<file path="config.mk">
export PLATFORM = ihp-sg13g2
export DESIGN_NAME = gost_decrypt_iter
export DESIGN_NICKNAME = d
export VERILOG_FILES = /design/src/rtl/gost_pkg.sv /design/src/rtl/magma_g.sv /design/src/rtl/gost_decrypt_iter.sv
export SDC_FILE = /design/constraint.sdc
export NUM_CORES = 1
export LEC_CHECK = 0
export BUFFER_PORTS_ARGS = -buffer_cell sg13g2_buf_2
export CELL_PAD_IN_SITES_DETAIL_PLACEMENT = 0
export CELL_PAD_IN_SITES_GLOBAL_PLACEMENT = 1
export CORE_AREA = 25 25 328 331
export DETAILED_ROUTE_END_ITERATION = 10
export DIE_AREA = 0 0 353 356
export GPL_ROUTABILITY_DRIVEN = 0
export PLACE_DENSITY = 0.9
export SETUP_SLACK_MARGIN = 0.15
export SLEW_MARGIN = 40
export SYNTH_ARGS = -nofsm -noshare
export SYNTH_HDL_FRONTEND = slang
export SYNTH_SLANG_ARGS = --single-unit
</file>
<file path="constraint.sdc">
create_clock -name clk -period 4.6 [get_ports clk]
set_input_delay 0.46 -clock clk [delete_from_list [all_inputs] [get_ports clk]]
set_output_delay 0.46 -clock clk [all_outputs]
set_load 0.02 [all_outputs]
</file>
<file path="src/rtl/gost_pkg.sv">
// Shared definitions for the Magma (GOST R 34.12-2015) block cipher datapaths.
//   state_e    : control FSM states of the iterative cores
//   PI         : Magma S-box, PI[i][v] substitutes nibble i holding value v
//   BLOCK_W    : cipher block width (64)
//   KEY_W      : key width (256)
//   ROUNDS     : Feistel round count (32)
//   key_idx()  : round-key index for decryption round r
package gost_pkg;

  localparam int unsigned BLOCK_W = 64;
  localparam int unsigned KEY_W   = 256;
  localparam int unsigned ROUNDS  = 32;

  localparam logic [4:0] LastRound = 5'(ROUNDS - 1);

  typedef enum logic [1:0] {
    StIdle,
    StRun,
    StDone
  } state_e;

  localparam logic [3:0] PI [0:7][0:15] = '{
    '{4'hc, 4'h4, 4'h6, 4'h2, 4'ha, 4'h5, 4'hb, 4'h9,
      4'he, 4'h8, 4'hd, 4'h7, 4'h0, 4'h3, 4'hf, 4'h1},
    '{4'h6, 4'h8, 4'h2, 4'h3, 4'h9, 4'ha, 4'h5, 4'hc,
      4'h1, 4'he, 4'h4, 4'h7, 4'hb, 4'hd, 4'h0, 4'hf},
    '{4'hb, 4'h3, 4'h5, 4'h8, 4'h2, 4'hf, 4'ha, 4'hd,
      4'he, 4'h1, 4'h7, 4'h4, 4'hc, 4'h9, 4'h6, 4'h0},
    '{4'hc, 4'h8, 4'h2, 4'h1, 4'hd, 4'h4, 4'hf, 4'h6,
      4'h7, 4'h0, 4'ha, 4'h5, 4'h3, 4'he, 4'h9, 4'hb},
    '{4'h7, 4'hf, 4'h5, 4'ha, 4'h8, 4'h1, 4'h6, 4'hd,
      4'h0, 4'h9, 4'h3, 4'he, 4'hb, 4'h4, 4'h2, 4'hc},
    '{4'h5, 4'hd, 4'hf, 4'h6, 4'h9, 4'h2, 4'hc, 4'ha,
      4'hb, 4'h7, 4'h8, 4'h1, 4'h4, 4'h3, 4'he, 4'h0},
    '{4'h8, 4'he, 4'h2, 4'h5, 4'h6, 4'h9, 4'h1, 4'hc,
      4'hf, 4'h4, 4'hb, 4'h0, 4'hd, 4'ha, 4'h3, 4'h7},
    '{4'h1, 4'h7, 4'he, 4'hd, 4'h0, 4'h5, 4'h8, 4'h3,
      4'h4, 4'hf, 4'ha, 4'h6, 4'h9, 4'hc, 4'hb, 4'h2}
  };

  // Decryption schedule: K1..K8 once, then K8..K1 three times (0-based index).
  function automatic logic [2:0] key_idx(input logic [4:0] r);
    return (r < 5'd8) ? r[2:0] : (3'd7 - r[2:0]);
  endfunction

endpackage

</file>
<file path="src/rtl/magma_g.sv">
// Magma round function g(x, k) = ROL11(S(x + k mod 2^32)).
// Purely combinational.
//   x_i : 32-bit half-block
//   k_i : 32-bit round key
//   y_o : 32-bit result
module magma_g
  import gost_pkg::*;
(
  input  logic [31:0] x_i,
  input  logic [31:0] k_i,
  output logic [31:0] y_o
);

  logic [31:0] sum;
  logic [31:0] sub;

  always_comb begin
    sum = x_i + k_i;
    sub = '0;
    for (int unsigned i = 0; i < 8; i++) begin
      sub[4*i +: 4] = PI[i][sum[4*i +: 4]];
    end
    y_o = {sub[20:0], sub[31:21]};
  end

endmodule

</file>
<file path="src/rtl/gost_decrypt_iter.sv">
// Iterative Magma block decryptor, one Feistel round per clock.
// Accepts a ciphertext on the AXI-Stream slave, runs 32 rounds with the
// decryption key schedule and holds the plaintext on the AXI-Stream master.
//   clk, rst_n       : clock, asynchronous active-low reset
//   key              : 256-bit key, K1 = key[255:224] .. K8 = key[31:0]
//   s_axis_*         : ciphertext input stream (tdata[63:32] = a1)
//   m_axis_*         : plaintext output stream
module gost_decrypt_iter
  import gost_pkg::*;
(
  input  logic               clk,
  input  logic               rst_n,
  input  logic [KEY_W-1:0]   key,
  input  logic [BLOCK_W-1:0] s_axis_tdata,
  input  logic               s_axis_tvalid,
  output logic               s_axis_tready,
  output logic [BLOCK_W-1:0] m_axis_tdata,
  output logic               m_axis_tvalid,
  input  logic               m_axis_tready
);

  state_e             state_q, state_d;
  logic [4:0]         r_q, r_d;
  logic [31:0]        hi_q, hi_d;
  logic [31:0]        lo_q, lo_d;
  logic [KEY_W-1:0]   key_q, key_d;
  logic [BLOCK_W-1:0] tdata_q, tdata_d;
  logic               tvalid_q, tvalid_d;

  logic [2:0]  k_idx;
  logic [31:0] round_key;
  logic [31:0] g_out;
  logic [31:0] feistel;
  logic        in_xfer;

  // K1 sits in the top word, so index i selects word (7 - i).
  always_comb begin
    k_idx     = key_idx(r_q);
    round_key = key_q[{3'd7 - k_idx, 5'd0} +: 32];
  end

  magma_g u_magma_g (
    .x_i (lo_q),
    .k_i (round_key),
    .y_o (g_out)
  );

  assign feistel = g_out ^ hi_q;

  // Ready in DONE only when the held result leaves this cycle, giving the
  // overlapped accept that keeps back-to-back blocks 33 cycles apart.
  assign s_axis_tready = (state_q == StIdle) || ((state_q == StDone) && m_axis_tready);
  assign in_xfer       = s_axis_tvalid && s_axis_tready;

  always_comb begin
    state_d  = state_q;
    r_d      = r_q;
    hi_d     = hi_q;
    lo_d     = lo_q;
    key_d    = key_q;
    tdata_d  = tdata_q;
    tvalid_d = tvalid_q;

    unique case (state_q)
      StIdle: begin
        if (in_xfer) begin
          hi_d    = s_axis_tdata[63:32];
          lo_d    = s_axis_tdata[31:0];
          key_d   = key;
          r_d     = '0;
          state_d = StRun;
        end
      end
      StRun: begin
        if (r_q == LastRound) begin
          // Final round has no half swap.
          tdata_d  = {feistel, lo_q};
          tvalid_d = 1'b1;
          state_d  = StDone;
        end else begin
          hi_d = lo_q;
          lo_d = feistel;
          r_d  = r_q + 5'd1;
        end
      end
      StDone: begin
        if (m_axis_tready) begin
          tvalid_d = 1'b0;
          state_d  = StIdle;
          if (s_axis_tvalid) begin
            hi_d    = s_axis_tdata[63:32];
            lo_d    = s_axis_tdata[31:0];
            key_d   = key;
            r_d     = '0;
            state_d = StRun;
          end
        end
      end
      default: begin
        state_d = StIdle;
      end
    endcase
  end

  always_ff @(posedge clk or negedge rst_n) begin
    if (!rst_n) begin
      state_q  <= StIdle;
      r_q      <= '0;
      hi_q     <= '0;
      lo_q     <= '0;
      key_q    <= '0;
      tdata_q  <= '0;
      tvalid_q <= 1'b0;
    end else begin
      state_q  <= state_d;
      r_q      <= r_d;
      hi_q     <= hi_d;
      lo_q     <= lo_d;
      key_q    <= key_d;
      tdata_q  <= tdata_d;
      tvalid_q <= tvalid_d;
    end
  end

  assign m_axis_tdata  = tdata_q;
  assign m_axis_tvalid = tvalid_q;

endmodule

</file>
==> results of run 1 <==
-- how the worst min path moves through the flow --
stage	to	slack [ns]
after floorplan	hi_q[28]	0.27
after global placement	m_axis_tdata[27]	0.27
after detailed placement	m_axis_tdata[59]	0.28
after CTS	key_q[8]	0.27
after global routing	m_axis_tdata[59]	0.29
final	m_axis_tdata[59]	0.28
-- state kept, by name (all words and copies together), names as in the netlist --
signal	count
key_q	256
m_axis_tdata	64
hi_q	32
lo_q	32
r_q	5
state_q	2
m_axis_tvalid	1
-- final cells by class --
type | instances | area (sq um)
flip-flops and latches | 392 | 19200
repair buffers | 652 | 5518
inverters | 65 | 357.4
multi-input cells | 1464 | 18860
clock buffers | 65 | 2948
fillers | 4893 | 44550
-- Yosys cell counts, drive strengths merged --
cell type	count	area, sq um
nand2b	38	344.7
dfrbpq	392	19200
xor2	27	391.9
nand3b	6	76.20
a21oi	115	1060
nand4	43	468.1
buf	224	2377
nand3	42	381.0
o21ai	188	1706
and2	51	464.5
or4	5	72.58
and3	9	114.3
a21o	32	408.2
nor4	21	315.7
nor2	100	740.3
inv	65	357.4
nor2b	18	163.3
or3	14	177.8
nand2	194	1415
and4	8	116.1
xnor2	67	972.5
mux2	321	5830
a22oi	8	86.79
or2	26	235.9
a221oi	22	319.3
mux4	68	2591
nor3	41	393.7
-- per-layer routing --
layer   GRT usage, %  routed length [um]  share of wire (%)
Metal5             0                  54              0.053
Metal4        0.1671                2786                2.7
Metal3         20.27               56220                 55
Metal2         20.56               43440                 42
-- cell usage in the layout, fill, tap and decap left out, types with 9 or more instances in the layout --
cell type,instances
nand2_1,192
and2_1,49
nor3_1,38
nand3_1,42
xnor2_1,67
buf_2,416
a21o_1,31
buf_16,65
mux2_1,318
dfrbpq_1,392
nand4_1,43
and3_1,9
a21oi_1,112
nor4_1,12
nand2b_1,37
inv_1,63
mux4_1,68
nor4_2,9
nor2b_1,18
or2_1,25
buf_1,233
nor2_1,96
o21ai_1,188
a221oi_1,22
or3_1,14
xor2_1,27
-- tightest hold or removal path, stage by stage (launching register included) --
cell and delay, ns:
dfrbpq_1 0.17, nand2_1 0.04, o21ai_1 0.04
-- timing repair --
action                                  4_1_cts  5_1_grt
endpoints found under the setup margin        4       26
setup buffers                                 3       22
pin swaps                                     2       15
endpoints found under the hold margin         0        0
gates resized for setup                       1       21
-- cell families after synthesis --
family / count (synthesis) / synth area share [%]
AND/OR/NAND/NOR: 616 / 13.44
flip-flops: 392 / 47.09
multiplexers: 389 / 20.65
AO/OA/AOI/OAI: 365 / 8.777
buffers and inverters: 289 / 6.705
XOR/XNOR: 94 / 3.346
-- per-stage QoR --
stage	worst slack [ns]	utilization (%)
finish	0.3966	51.28
global route	0.1510	51.28
CTS	0.1364	51.03
detailed placement	0.1074	47.76
global placement	0.2612	47.76
floorplan	1.061	-
==> impl_results.md, run 1 <==
- Outcome: complete, no violations
- # Max-Cap Violations: 0
- Worst r2r src: r_q[1]
- Worst-path maximum fanout: 8
- Share of layout cells above drive strength 1: a little under 20%
- Die Span Y: about 360 um
- Port bufs: about 390
- Worst min path class: flip-flop to flip-flop
- R2r setup slk: about 0.4 ns
- Die Wd: between 300 and 400 um
- Biggest cell delay along the critical path: 0.23 ns
- Max-slew violations: 0
- Total congestion overflow: 0
- Largest net degree at the start of global routing: 9
- Core area: 91450 sq um
- DR DRC count: 0
- Tightest Pin Transition: between 0.5 and 0.6 ns
- Critical path capture point type: flip-flop
- Post-layout instance area: between 40000 and 50000 sq um
- Full die area: 125700 sq um
- Critical Path Sink: lo_q[10]
- Kind of critical path: flip-flop to flip-flop
- GRT Util Overall: between 10% and 20%
- Critical path buffers and inverters: 8
- Slew HR: 76.42%
- Vias in the first global route: roughly 18000
- Clk slew on worst S/H paths: around 0.030 ns
- Max-fanout violation count: 0
- WP depth: 28
- Mapped Nets: about 2500
- Hold buffers post-CTS: 0
- Dpl hpwl: 83960 um
- DR iter-0 viols: 1052
- Worst Hold Depth: 2
- Row cnt: 80
- Minimum clock period: 4.203 ns
- Layout Area Growth over Synthesis: 14.98%
- DRT Wirelength: slightly above 100000 um
- Worst hold margin: between 0.2 and 0.3 ns
- Placed Cells: 2548
- Area after DPL: roughly 44000 sq um
- CP arrival: around 4.4 ns
- Root buf cell: buf_16
- Routed Antenna Nets: 0
- CP max stage cell: nand4_1
- # IOs: 390
- Worst-Skew Late Latency: 0.30 ns
- DR pass1 iterations: 5
- Clock Skews: between 0.01 and 0.015 ns
- Syn avg cell area: around 19 sq um
- Starting Density: 44.60%
- Number of setup violations in the final report: 0
- Initial antenna violation count: 0
- Netlist cell types: 40
- CP required: ~4.8 ns
- Synth Register Bits: 392
- Peak Freq: 237.9 MHz
- Final Hold Viols: 0
- Synthesized instance count: between 2000 and 2500
- Vias per inst: approximately 6.7
- Clock sinks: 392
- Setup_tns: 0 ns
- TritonCTS Buffers: 58
- Critical path origin: r_q[1]
- Vias: about 18000
- Largest delay share family, worst path: simple AND/OR/NAND/NOR gates
- Mapped cell area: between 40000 and 50000 sq um
- Critical path launch point type: flip-flop
- Post-layout net count: approximately 3000
- Well Taps: 0
- Clock Tree Buf Depth: 3
- R2r endpoint: lo_q[10]
- N_diodes: 0
- WL per Instance: between 30 and 40 um
- CTS tree: done
- Reg2Reg Depth: 28
- Sequential area share after synthesis: a little under half
- Tcrit/Tclk final: 91.38%
- Crit-path most repeated cell: buf_2
- Min-delay src: m_axis_tdata[59]
- Yosys warns: 1
- Final non-filler cell total: between 2000 and 3000
- CTS H-Tree Depth: 3
- RSZ-0062 raised after global routing: no
- Global-route wire length before repair: about 150000 um
Power of run 1 is not shown: default switching activity piles up to over one toggle a cycle in this logic, so the estimate is an artifact.
==> inputs of run 2 (changes only) <==
--- a/config.mk
+++ b/config.mk
@@ -8,9 +8,9 @@
 export BUFFER_PORTS_ARGS = -buffer_cell sg13g2_buf_2
 export CELL_PAD_IN_SITES_DETAIL_PLACEMENT = 0
 export CELL_PAD_IN_SITES_GLOBAL_PLACEMENT = 1
-export CORE_AREA = 25 25 328 331
+export CORE_AREA = 25 25 382 296
 export DETAILED_ROUTE_END_ITERATION = 10
-export DIE_AREA = 0 0 353 356
+export DIE_AREA = 0 0 407 321
 export GPL_ROUTABILITY_DRIVEN = 0
 export PLACE_DENSITY = 0.9
 export SETUP_SLACK_MARGIN = 0.15
==> constraint.sdc (replaced) <==
create_clock -name clk -period 3.67 [get_ports clk]
set_input_delay 0.367 -clock clk [delete_from_list [all_inputs] [get_ports clk]]
set_output_delay 0.367 -clock clk [all_outputs]
set_load 0.02 [all_outputs]
==> impl_results.md, run 2 (synthesized netlist as in run 1, its figures left out) <==
- Outcome: finished with violations
- Failing checks: setup timing
- Row cnt: 71 (-11%)
- Die Wd: 407 um (+15%)
- CP arrival: 4.05 ns (-0.31 ns)
- Total congestion overflow: 0 (unchanged)
- Final WS setup: -0.2207 ns (-0.6173 ns)
- Global-route wire length before repair: 153400 um (+4.6%)
- Most frequent cells in the layout: buf_2 (448), buf_1 (440), dfrbpq_1 (389)
- Peak Freq: 257.0 MHz (+8.0%)
- Die Span Y: 321 um (-9.8%)
- Critical path launch point type: flip-flop
- Worst hold margin: 0.2381 ns (-0.04571 ns)
- Core area: 95590 sq um (+4.5%)
- R2r setup slk: -0.22 ns (-0.62 ns)
- Commonest non-fill, non-tap cell in the layout: buf_2
- N_diodes: 0 (unchanged)
- CP required: 3.83 ns (-0.93 ns)
- Setup_tns: -4.018 ns (-4.018 ns)
- GRT Util Overall: 10.29% (+0.012 points)
- Worst min path class: input pin to flip-flop
- Vias per inst: 6.615 (-1.3%)
- Largest delay share family, worst path: simple AND/OR/NAND/NOR gates
- TritonCTS Buffers: 58 (unchanged)
- Critical path buffers and inverters: 8 (unchanged)
- Full die area: 130600 sq um (+4.0%)
- Crit-path most repeated cell: buf_1
- # IOs: 390 (unchanged)
- DR pass1 iterations: 5 (unchanged)
- WL per Instance: 36.76 um (-5.4%)
- Clock Skews: 0.01204 ns (+0.00009530 ns)
- RSZ-0062 raised after global routing: yes
- Hold buffers post-CTS: 0 (unchanged)
- Minimum clock period: 3.891 ns (-0.3127 ns)
- Final non-filler cell total: 2910 (+10%)
- Biggest cell delay along the critical path: 0.24 ns (about the same)
- Clk slew on worst S/H paths: 0.03 ns (about the same)
- DR DRC count: 0 (unchanged)
- Max-fanout violation count: 0 (unchanged)
- Share of layout cells above drive strength 1: 21.37% (+1.9 points)
- Tcrit/Tclk final: 106.0% (+15 points)
- Vias in the first global route: 19330 (+5.2%)
- DR iter-0 viols: 1300 (+24%)
- Starting Density: 42.67% (-1.9 points)
- Largest net degree at the start of global routing: 9 (unchanged)
- Clock sinks: 392 (unchanged)
- CP max stage cell: mux4_1
- CTS H-Tree Depth: 3 (unchanged)
- Vias: 19250 (+8.9%)
- Kind of critical path: flip-flop to flip-flop
- Number of setup violations in the final report: 30 (+30)
- Largest Register: key_q
- CTS tree: done
- # Max-Cap Violations: 0 (unchanged)
- Well Taps: 0 (unchanged)
- DRT Wirelength: 107000 um (+4.4%)
- Post-layout net count: 3229 (+9.2%)
- Final Hold Viols: 0 (unchanged)
- Layout Area Growth over Synthesis: 21.58%
- Critical path capture point type: flip-flop
- Placed Cells: 2709 (+6.3%)
- Slew HR: 80.02% (+3.6 points)
- Initial antenna violation count: 0 (unchanged)
- Worst-path maximum fanout: 8 (unchanged)
- Port bufs: 389 (unchanged)
- Tightest Pin Transition: 0.5010 ns (-0.09016 ns)
- Number of flip-flops in the largest register: 256 (unchanged)
- Worst-Skew Late Latency: 0.29 ns (about the same)
- Root buf cell: buf_16
- Dpl hpwl: 86940 um (+3.6%)
- Clock Tree Buf Depth: 3 (unchanged)
- Routed Antenna Nets: 0 (unchanged)
- Max-slew violations: 0 (unchanged)
==> run 2: final timing paths <==
check / startpoint / end / depth (start not counted)
setup reg to reg: r_q[4] / m_axis_tdata[42] / 27
hold / removal: key[165] / key_q[165] / 3
setup / recovery: r_q[4] / m_axis_tdata[42] / 27
max in group asynchronous: rst_n / key_q[217] / 5
min in group asynchronous: rst_n / hi_q[10] / 1
hold reg to reg: m_axis_tdata[44] / m_axis_tdata[44] / 2
==> run 2: worst reg2reg max path, delay by kind of cell (launching register included) <==
| family | cells | stage delay (ns) |
|---|---|---|
| flops | 1 | 0.19 |
| buf+inv | 8 | 0.85 |
| simple gates | 10 | 1.32 |
| compound gates | 6 | 0.83 |
| xor+xnor | 1 | 0.15 |
| mux | 2 | 0.40 |
==> run 2: cell type report <==
class / instances / area [sq um]
clock buffers: 65 / 2948
fillers: 5115 / 46000
inverters: 65 / 362.9
repair buffers: 924 / 8032
multi-input cells: 1464 / 19030
flip-flops and latches: 392 / 19210
==> run 2: per-stage QoR <==
| stage | setup slack (ns) | instance area, sq um | util (%) |
|---|---|---|---|
| after global routing | -0.4915 | 49580 | 51.87 |
| after detailed placement | -0.2928 | 45240 | 47.33 |
| after global placement | -0.1243 | 45240 | 47.33 |
| final | -0.2207 | 49580 | 51.87 |
| after floorplan | 0.1442 | 40810 | - |
| after CTS | -0.1209 | 49140 | 51.41 |
==> run 2: per-layer routing <==
metal   vias to the layer above  GRT usage (%)  wire length [um]
Metal1                     9436              -                 -
Metal2                     9048          25.82             56190
Metal3                      757          15.44             44400
Metal4                        9          1.052              6327
Metal5                        -       0.002596                48
==> run 2: timing repair <==
action,CTS,global route
endpoints found under the setup margin,40,53
pin swaps,73,60
endpoints found under the hold margin,0,0
gates resized for setup,50,30
setup buffers,95,41
Power of run 2 is left out for the same reason.
==> inputs of run 3 (changes only) <==
--- a/config.mk
+++ b/config.mk
@@ -8,11 +8,11 @@
 export BUFFER_PORTS_ARGS = -buffer_cell sg13g2_buf_2
 export CELL_PAD_IN_SITES_DETAIL_PLACEMENT = 0
 export CELL_PAD_IN_SITES_GLOBAL_PLACEMENT = 1
-export CORE_AREA = 25 25 382 296
+export CORE_AREA = 25 25 395 306
 export DETAILED_ROUTE_END_ITERATION = 10
-export DIE_AREA = 0 0 407 321
+export DIE_AREA = 0 0 420 331
 export GPL_ROUTABILITY_DRIVEN = 0
-export PLACE_DENSITY = 0.9
+export PLACE_DENSITY = 0.85
 export SETUP_SLACK_MARGIN = 0.15
 export SLEW_MARGIN = 40
 export SYNTH_ARGS = -nofsm -noshare
==> impl_results.md, run 3 (synthesized netlist as in run 1, its figures left out) <==
- Outcome: finished with violations
- Failing checks: setup timing
- Biggest cell delay along the critical path: 0.20 ns (-0.04 ns)
- Vias in the first global route: 19600 (+1.4%)
- Die Wd: 420 um (+3.2%)
- Most frequent cells in the layout: buf_2 (457), buf_1 (413), dfrbpq_1 (389)
- Critical path capture point type: flip-flop
- CTS H-Tree Depth: 3 (unchanged)
- Global-route wire length before repair: 157100 um (+2.4%)
- Critical path buffers and inverters: 16 (+8)
- DRT Wirelength: 110400 um (+3.2%)
- TritonCTS Buffers: 58 (unchanged)
- WL per Instance: 38.03 um (+3.5%)
- Clock Skews: 0.01046 ns (-0.001581 ns)
- Row cnt: 73 (+2.8%)
- Routed Antenna Nets: 0 (unchanged)
- Minimum clock period: 3.896 ns (+0.004853 ns)
- Largest Register: key_q
- Root buf cell: buf_16
- Tcrit/Tclk final: 106.1% (+0.13 points)
- Die Span Y: 331 um (+3.1%)
- Largest delay share family, worst path: buffers and inverters
- Worst-path maximum fanout: 4 (-4)
- Number of flip-flops in the largest register: 256 (unchanged)
- Critical path launch point type: flip-flop
- Total congestion overflow: 0 (unchanged)
- Vias per inst: 6.633 (+0.28%)
- DR WL Metal3: 46640 um (+5.0%)
- DR iter-0 viols: 1371 (+5.5%)
- Full die area: 139000 sq um (+6.4%)
- CTS tree: done
- # Max-Cap Violations: 0 (unchanged)
- Vias: 19250 (unchanged)
- Core area: 101900 sq um (+6.6%)
- Clock Tree Buf Depth: 3 (unchanged)
- Final Hold Viols: 0 (unchanged)
- Initial antenna violation count: 0 (unchanged)
- Hold buffers post-CTS: 0 (unchanged)
- CP max stage cell: dfrbpq_2
- RSZ-0062 raised after global routing: yes
- DR pass1 iterations: 5 (unchanged)
- Starting Density: 40.04% (-2.6 points)
- Max-slew violations: 0 (unchanged)
- Post-layout net count: 3221 (-0.25%)
- Critical path origin: r_q[4]
- Highest Signal Layer: Metal5
- Share of layout cells above drive strength 1: 22.26% (+0.89 points)
- Clock sinks: 392 (unchanged)
- Metal2 Wirelength: 57770 um (+2.8%)
- CP required: 3.82 ns (about the same)
- CP arrival: 4.04 ns (about the same)
- GRT Util Overall: 9.995% (-0.29 points)
- # IOs: 390 (unchanged)
- Max-fanout violation count: 0 (unchanged)
- Worst-Skew Late Latency: 0.30 ns (about the same)
- Worst r2r src: r_q[4]
- Peak Freq: 256.7 MHz (-0.12%)
- N_diodes: 0 (unchanged)
- Port bufs: 389 (unchanged)
- Number of setup violations in the final report: 37 (+23%)
- Largest net degree at the start of global routing: 9 (unchanged)
- Crit-path most repeated cell: buf_1
- Worst min path class: input pin to flip-flop
- Slew HR: 82.90% (+2.9 points)
- DR WL Metal4: 5826 um (-7.9%)
- Min-delay src: key[101]
- Kind of critical path: flip-flop to flip-flop
- Tightest Pin Transition: 0.4288 ns (-0.07215 ns)
- Final WS setup: -0.2255 ns (-0.004853 ns)
- Dpl hpwl: 89900 um (+3.4%)
- DR DRC count: 0 (unchanged)
- Well Taps: 0 (unchanged)
- Clk slew on worst S/H paths: 0.03 ns (about the same)
- Commonest non-fill, non-tap cell in the layout: buf_2
- Worst hold margin: 0.2382 ns (+0.0001800 ns)
- Layout Area Growth over Synthesis: 22.15%
- Setup_tns: -4.821 ns (-0.8027 ns)
- Post-layout util: 48.91% (-3.0 points)
-- run 3: cell count changes in the layout (fill, tap and decap cells not counted), sizes merged --
cell,delta
buf,-8
-- run 3: worst paths after layout --
path / to / slack [ns] / cells after the start
max in group asynchronous: key_q[253] / 2.21 / 6
worst min-delay path: key_q[101] / 0.24 / 3
min in group asynchronous: hi_q[10] / 0.53 / 2
worst max-delay path: lo_q[10] / -0.23 / 34
worst max register to register: lo_q[10] / -0.23 / 34
worst min register to register: m_axis_tdata[6] / 0.28 / 2
-- run 3: repair_timing --
item	CTS	global route
setup endpoints to repair	40	48
pin swaps	60	78
setup buffers	62	37
resized for setup	49	58
-- run 3: area by class of cell --
class / instances / area, sq um
clock buffers: 65 / 2948
fillers: 5659 / 52040
inverters: 65 / 359.3
multi-input cells: 1464 / 19060
flip-flops and latches: 392 / 19210
repair buffers: 916 / 8239
-- run 3: through the flow --
step / instance area, sq um / cells / setup slack (ns)
detailed placement: 45530 / 2738 / -0.1891
CTS: 49210 / 2865 / -0.05597
global route: 49810 / 2902 / -0.4193
global placement: 45530 / 2738 / -0.07410
finish: 49810 / 2902 / -0.2255
floorplan: 40810 / 2145 / 0.1442
-- run 3: metal layers --
| layer | GRT usage (%) | vias up |
|---|---|---|
| Metal2 | 24.98 | 9074 |
| Metal3 | 15.50 | 743 |
| Metal1 | - | 9417 |
| Metal4 | 0.5610 | 16 |
| Metal5 | 0 | - |
-- run 3: worst register-to-register path, delay by kind of cell, from the launching register on --
family,cells,stage delay (ns)
buffers and inverters,16,1.36
XOR/XNOR,3,0.45
flip-flops,1,0.20
AO/OA/AOI/OAI,5,0.62
AND/OR/NAND/NOR,10,1.10
Power of run 3 is left out for the same reason.
